==> src/rtl/lc4_multiplier_seq.sv <==
// Sequential radix-2 shift-add unsigned multiplier for the LC4 MUL path.
// One multiplier bit is retired per clock; the full 2*WIDTH product is kept.
module lc4_multiplier_seq #(
  parameter int WIDTH = 16
) (
  input  logic             clk,
  input  logic             rst,
  input  logic             i_valid,
  output logic             o_ready,
  input  logic [WIDTH-1:0] i_multiplicand,
  input  logic [WIDTH-1:0] i_multiplier,
  output logic             o_valid,
  input  logic             i_ready,
  output logic [WIDTH-1:0] o_product_lo,
  output logic [WIDTH-1:0] o_product_hi,
  output logic             o_busy
);

  localparam int CW = (WIDTH > 1) ? $clog2(WIDTH) : 1;

  typedef enum logic [1:0] {
    IDLE = 2'd0,
    RUN  = 2'd1,
    DONE = 2'd2
  } state_t;

  state_t             state_q, state_d;
  logic [CW-1:0]      count_q, count_d;
  logic [WIDTH-1:0]   mcand_q, mcand_d;
  logic [WIDTH-1:0]   mplier_q, mplier_d;
  logic [2*WIDTH-1:0] acc_q, acc_d;
  logic [2*WIDTH-1:0] prod_q, prod_d;
  logic [WIDTH:0]     sum;
  logic               last;

  always_ff @(posedge clk) begin
    if (rst) begin
      state_q  <= IDLE;
      count_q  <= '0;
      mcand_q  <= '0;
      mplier_q <= '0;
      acc_q    <= '0;
      prod_q   <= '0;
    end else begin
      state_q  <= state_d;
      count_q  <= count_d;
      mcand_q  <= mcand_d;
      mplier_q <= mplier_d;
      acc_q    <= acc_d;
      prod_q   <= prod_d;
    end
  end

  assign last = (count_q == CW'(WIDTH - 1));

  always_comb begin
    state_d = state_q;
    case (state_q)
      IDLE:    if (i_valid) state_d = RUN;
      RUN:     if (last) state_d = DONE;
      DONE:    if (i_ready) state_d = IDLE;
      default: state_d = IDLE;
    endcase
  end

  // The sum keeps the carry so 0xFFFF*0xFFFF stays exact after the shift.
  always_comb begin
    count_d  = count_q;
    mcand_d  = mcand_q;
    mplier_d = mplier_q;
    acc_d    = acc_q;
    prod_d   = prod_q;
    sum      = {1'b0, acc_q[2*WIDTH-1:WIDTH]}
             + (mplier_q[0] ? {1'b0, mcand_q} : '0);
    if (state_q == IDLE && i_valid) begin
      mcand_d  = i_multiplicand;
      mplier_d = i_multiplier;
      acc_d    = '0;
      count_d  = '0;
    end else if (state_q == RUN) begin
      acc_d    = {sum, acc_q[WIDTH-1:1]};
      mplier_d = mplier_q >> 1;
      count_d  = count_q + CW'(1);
      if (last) prod_d = acc_d;
    end
  end

  always_comb begin
    o_ready = 1'b0;
    o_busy  = 1'b0;
    o_valid = 1'b0;
    case (state_q)
      IDLE:    o_ready = 1'b1;
      RUN:     o_busy  = 1'b1;
      DONE:    o_valid = 1'b1;
      default: ;
    endcase
  end

  assign o_product_lo = prod_q[WIDTH-1:0];
  assign o_product_hi = prod_q[2*WIDTH-1:WIDTH];

endmodule
==> config.mk <==
export PLATFORM = ihp-sg13g2
export DESIGN_NAME = lc4_multiplier_seq
export DESIGN_NICKNAME = d
export VERILOG_FILES = /design/src/rtl/lc4_multiplier_seq.sv
export SDC_FILE = /design/constraint.sdc
export NUM_CORES = 1
export LEC_CHECK = 0
export BUFFER_PORTS_ARGS = -buffer_cell sg13g2_buf_2
export CORE_MARGIN = 22
export CORE_UTILIZATION = 59
export DETAILED_ROUTE_END_ITERATION = 12
export GPL_TIMING_DRIVEN = 1
export PLACE_DENSITY_LB_ADDON = 0.08
export SYNTH_ARGS = -nofsm -noshare
export SYNTH_HDL_FRONTEND = slang
export SYNTH_SLANG_ARGS = --single-unit
==> constraint.sdc <==
create_clock -name clk -period 2 [get_ports clk]
set_input_delay 0.2 -clock clk [delete_from_list [all_inputs] [get_ports clk]]
set_output_delay 0.2 -clock clk [all_outputs]
set_load 0.02 [all_outputs]
==> results of run 1 <==
==> metal layers <==
metal   up-vias  global-route usage  routed length, um
Metal1     2655                   -                  -
Metal4        7             0.00164                830
Metal2     2257               0.243              10800
Metal5        -                   0                 40
Metal3      159               0.129               7900
==> kinds of logic after synthesis <==
kind of cell | synth area share
xor+xnor | 0.0420
compound gates | 0.170
simple gates | 0.230
flops | 0.494
other cells | 0.000725
mux | 0.00362
buf+inv | 0.0593
==> repair_timing <==
item / CTS / global route
hold buffers: 0 / 0
gates resized for setup: 3 / 8
pin swaps: 2 / 18
hold endpoints to repair: 0 / 0
endpoints found under the setup margin: 3 / 12
setup buffers: 5 / 8
==> cell usage in the layout (no fill, tap or decap) <==
cell      count
dfrbpq_2      4
and2_1       11
nor2_1       57
nor4_2        1
a21oi_1      95
and3_1        2
nand4_1       8
nor3_1       16
a21o_2        1
buf_4         1
nor2b_1       4
dfrbpq_1     97
nand3_1      21
xor2_1        5
nand3b_1      1
a21o_1        8
nand2_1     150
and4_1        2
xnor2_1      24
nor2_2        1
mux2_1        2
nand2b_1      8
inv_1        31
a21oi_2       3
buf_1        66
a221oi_1      8
tiehi       101
buf_8        16
a22oi_1      21
buf_2        73
o21ai_1      39
or2_1         6
and4_2        1
==> per-stage QoR <==
step | hold WS [ns] | utilization | worst slack (ns)
after global routing | 0.00440 | 0.710 | -0.0913
after detailed placement | 0.288 | 0.676 | -0.0465
after global placement | 0.273 | 0.676 | 0.0998
after CTS | 0.00969 | 0.706 | 0.0326
final | 0.0274 | 0.710 | 0.0374
after floorplan | 0.256 | - | 0.213
==> sequential cells by signal, indices dropped and copies added, names as in the netlist <==
register / flops
count_q: 4
acc_q: 31
prod_q: 32
mplier_q: 16
state_q: 2
mcand_q: 16
==> path summary, 6_finish.rpt <==
kind / start / endpoint / slack, ns / depth (start not counted)
hold / removal: i_multiplicand[2] / mcand_q[2] / 0.03 / 3
hold reg to reg: prod_q[1] / prod_q[1] / 0.30 / 2
setup / recovery: mplier_q[0] / prod_q[31] / 0.04 / 12
setup reg to reg: mplier_q[0] / prod_q[31] / 0.04 / 12
==> area by class of cell <==
type | instances | area, um^2
clock inverter | 11 | 59.9
fill | 832 | 4850
sequential | 101 | 4960
inverter | 20 | 109
tie | 101 | 733
multi-input combinational | 495 | 4480
timing repair buffer | 139 | 1140
clock buffer | 17 | 392
==> report_power, final <==
group / internal, mW / switching (mW)
clock network: 0.621 / 0.505
logic: 0.0821 / 0.164
registers: 2.80 / 0.0373
total: 3.50 / 0.706
==> worst min-delay path, cell delays in order <==
cell,delay (ns)
buf_2,0.06
nand2_1,0.03
a21oi_1,0.05
==> qor.csv, run 1 <==
metric;value;unit
status;complete, but fails checks;
violations;fanout limit;
portBuffers;70;
synth.avg_cell_area;14.9;um^2
wl_per_cell;22.2;um
cts_tree;built;
synthesis.area;10000;um^2
yosys_warnings;1;
finalHoldViolCount;0;
synth-main-ff-cell;dfrbpq_1;
clock_path_buffers;2;
root_buffer;buf_4;
synth.distinct_cells;30;
dp_hpwl;15.4;mm
finalCritPeriodShare;0.981;
dpl_cell_area;11300;um^2
routabilityCongestion;0.514;
die-area;30400;um^2
vias;5078;
crit_required;2.21;ns
dpl.cell_count;845;
chipWidth;174;um
power_leakage;353;nW
fin_skew;0.00513;ns
finalPower;4.21;mW
crit_chain;a21o_2, nand4_1, a221oi_1, o21ai_1, and4_2, o21ai_1, nand3_1, a21oi_2, a21o_1, nand3_1, buf_1, a21oi_1;
taps;0;
clk_latency;0.34;ns
remaining_drc_errors;0;
rsz0062_at_grt;yes;
antenna_found_initial;0;
crit_path_end_kind;register;
antenna_left;0;
die_h;174;um
synth_top_area_cell;dfrbpq_1;
initial_core_util;0.599;
synth_area_leaders;dfrbpq_1 49%, nand2_1 11%, a21oi_1 8.9%;
grt_overflow;0;
crit_family;compound AO/OA/AOI/OAI gates;
maxCapViolCount;0;
grt_max_degree;17;
max_slew_margin;0.855;
synth.most_common_cell;nand2_1;
hp-class;input port to register;
wirelength;19.6;mm
dr.pass1.iters;4;
finalInstanceArea;11900;um^2
drv_fanout;1;
cts_inserted_buffers;17;
path_clk_slew;0.04;ns
peakVddDrop;12.6;mV
setup_viol;0;
core;16700;um^2
cellPowerDensity;354;nW/um^2
grt_use_total;0.0899;
synthTopCellsByCount;150 x nand2_1, 101 x dfrbpq_1, 98 x a21oi_1;
ys_ff_latch;101;
fmax;510;MHz
drt_iter0_markers;384;
num_io_pins;71;
fin_cells;884;
cts.sinks;101;
fin_nets;911;
path_buf_inv;1;
synth-seq-area-share;0.494;
final.min_clock_period;1.96;ns
cp_data_arrival_time;2.18;ns
slowest_delay;0.24;ns
crit_path_start_kind;register;
num_rows;34;
slowest_stage;a221oi_1;
area_delta_synth_final;18.6;%
slew_viol_final;0;
cp_max_fo;8;
yosysTopAreaCellShare;0.494;
syn-instance-count;673;
crit_type;register to register;
grt_pass1_vias;5020;
worst_pin_slew;0.365;ns
ctsHtreeMaxLevel;4;
grt_first_pass_wirelength;32.0;mm
viasPerCell;5.74;
drive_above_1_share;0.114;
tns;0;ns
diodes;0;
Power figures use the tool's default switching activity.
==> run 2, diff against run 1 <==
- ABC_AREA: unset -> 1
- CORE_UTILIZATION: 59 -> 57
==> run 2 against run 1 <==
The run ends with fanout limit, setup timing unresolved. Cell area decreased by 8.4%. Clock skew decreased by 0.0021 ns. Synthesized area decreased by 12%. Critical path depth increased by 11. Total power increased by 0.94%. Clock-buffer cell count unchanged. Critical endpoint is now acc_q[31]. Largest power group unchanged.
==> qor.csv, run 2 <==
metric;value;unit
status;complete, but fails checks;
violations;fanout limit, setup timing;
crit_path_end_kind;register;
cts_tree;built;
finalHoldViolCount;0;
root_buffer;buf_4;
final_common_cell;tiehi;
chipWidth;168;um
ctsHtreeMaxLevel;4;
cellPowerDensity;390;nW/um^2
synth.most_common_cell;dfrbpq_1;
finalCritPeriodShare;1.02;
clock_path_buffers;2;
power_leakage;312;nW
syn-instance-count;540;
multi_input_area;3310;um^2
area_delta_synth_final;23.2;%
rsz0062_at_grt;yes;
synth-main-ff-cell;dfrbpq_1;
fin_cells;777;
ys_ff_latch;101;
viasPerCell;5.39;
taps;0;
yosys_warnings;1;
crit_type;register to register;
place_ws;-0.00704;ns
wl_metal4;567;um
final_util;0.723;
grt_overflow;0;
core;15000;um^2
setup_ws;-0.0356;ns
wl_per_cell;21.3;um
die_h;168;um
top_regs;prod_q (32), acc_q (31);
cts_hold_buf;0;
num_io_pins;71;
whs_path_depth;3;
tns;-0.0944;ns
dp_hpwl;12.7;mm
highest_layer;Metal4;
cp_data_arrival_time;2.25;ns
crit_path_start_kind;register;
n_fill_cell;727;
synthesis.area;8820;um^2
max_slew_margin;0.885;
grt_max_degree;17;
grt_pass1_vias;4190;
metal3RoutedLength;6.50;mm
final-seq-area;4950;um^2
fin_nets;804;
remaining_drc_errors;0;
num_rows;32;
cts_inserted_buffers;17;
hp-class;input port to register;
wirelength_metal2;9.50;mm
drive_above_1_share;0.151;
setup_viol;4;
dr.pass1.iters;4;
reg2reg_depth;23;
dpl.cell_count;727;
cp_max_fo;5;
fmax;491;MHz
grt_first_pass_wirelength;26.4;mm
synth-seq-area-share;0.561;
final.min_clock_period;2.04;ns
worst_pin_slew;0.288;ns
reg2reg_from;mplier_q[0];
diodes;0;
synth.distinct_cells;26;
holdCritStartpoint;i_multiplicand[1];
drv_fanout;1;
timing.rr.end;acc_q[31];
path_clk_slew;0.04;ns
fin_skew;0.00308;ns
grt_use_total;0.0811;
routabilityCongestion;0.533;
vias;4190;
antenna_found_initial;0;
initial_core_util;0.587;
synth_area_leaders;dfrbpq_1 56%, a21oi_1 7.7%, o21ai_1 6.4%;
wirelength;16.6;mm
antenna_left;0;
synth_top_area_cell;dfrbpq_1;
reg2reg_slack;-0.04;ns
synthTopCellsByCount;101 x dfrbpq_1, 75 x a21oi_1, 74 x nor2_1;
final_cell_mix;101 x tiehi, 99 x dfrbpq_1, 74 x nor2_1, 72 x a21oi_1, 72 x buf_1;
peakVddDrop;9.08;mV
maxCapViolCount;0;
slew_viol_final;0;
cts.sinks;101;
crit_required;2.22;ns
clk_latency;0.34;ns
drt_iter0_markers;284;
portBuffers;70;
largest_register;prod_q;
hold_end;mcand_q[1];
finalPower;4.25;mW
largest_register_ffs;32;
synth.avg_cell_area;16.3;um^2
die-area;28400;um^2
yosysTopAreaCellShare;0.561;
run 2: layout make-up:
type / count / area share
Clock inverter: 11 / 0.00551
Tie cell: 101 / 0.0674
Multi-Input combinational cell: 357 / 0.305
Clock buffer: 17 / 0.0360
Sequential cell: 101 / 0.455
Inverter: 47 / 0.0237
Timing Repair Buffer: 143 / 0.107
run 2: logic make-up (layout without fill, tap and decap cells):
group / Yosys count / count (layout) / synth area share
and+or+nand+nor: 180 / 180 / 0.172
AOI/OAI and AO/OA: 168 / 168 / 0.186
DFF: 101 / 101 / 0.561
buffers and inverters: 81 / 218 / 0.0652
xor gates and xnor gates: 9 / 9 / 0.0148
other: 1 / 101 / 0.000823
run 2: report_power, final:
part / internal [mW] / switching [mW] / total, mW
clock: 0.621 / 0.514 / 1.13
sequential: 2.81 / 0.0255 / 2.84
combinational: 0.0894 / 0.181 / 0.270
run 2: worst max-delay path by stage:
stage | from | to | slack, ns | depth (start not counted)
after detailed placement | mplier_q[0] | acc_q[30] | -0.007 | 21
final | mplier_q[0] | acc_q[31] | -0.04 | 23
after global routing | mplier_q[0] | acc_q[31] | -0.23 | 23
after floorplan | mplier_q[0] | acc_q[30] | 0.11 | 22
after CTS | mplier_q[0] | acc_q[30] | 0.004 | 21
after global placement | mplier_q[0] | acc_q[30] | 0.08 | 21
run 2: through the flow:
stage	area, um^2	hold WS (ns)
4_1_cts	10800	0.0482
3_5_place_dp	10200	0.283
5_1_grt	10900	0.0336
2_1_floorplan	9550	0.266
3_3_place_gp	10200	0.281
6_report	10900	0.0651
run 2: layer usage:
metal,vias up,GRT usage
Metal4,0,0
Metal5,-,0
Metal3,120,0.113
Metal1,2256,-
Metal2,1814,0.225
run 2: timing repair:
| action | CTS | global route |
|---|---|---|
| endpoints found under the setup margin | 3 | 13 |
| pin swaps | 2 | 4 |
| setup buffers | 18 | 9 |
| hold endpoints to repair | 0 | 0 |
| gates resized for setup | 0 | 7 |
run 2: worst max-delay path, stage by stage (launching register included):
cell	delay, ns
dfrbpq_2	0.20
buf_1	0.11
nand3_1	0.09
nor2b_1	0.18
nand2_2	0.09
nand3_1	0.06
nand3_1	0.11
nand2_2	0.05
nand2_2	0.06
nand2_2	0.05
nand2_2	0.05
nand2_2	0.05
nand2_2	0.07
nand2_2	0.05
nand2_2	0.05
nand2_2	0.04
nand2_2	0.05
nand2_2	0.04
nand2_2	0.05
o21ai_1	0.13
nand3_1	0.14
nand2_1	0.07
nand2_2	0.07
a21oi_2	0.06
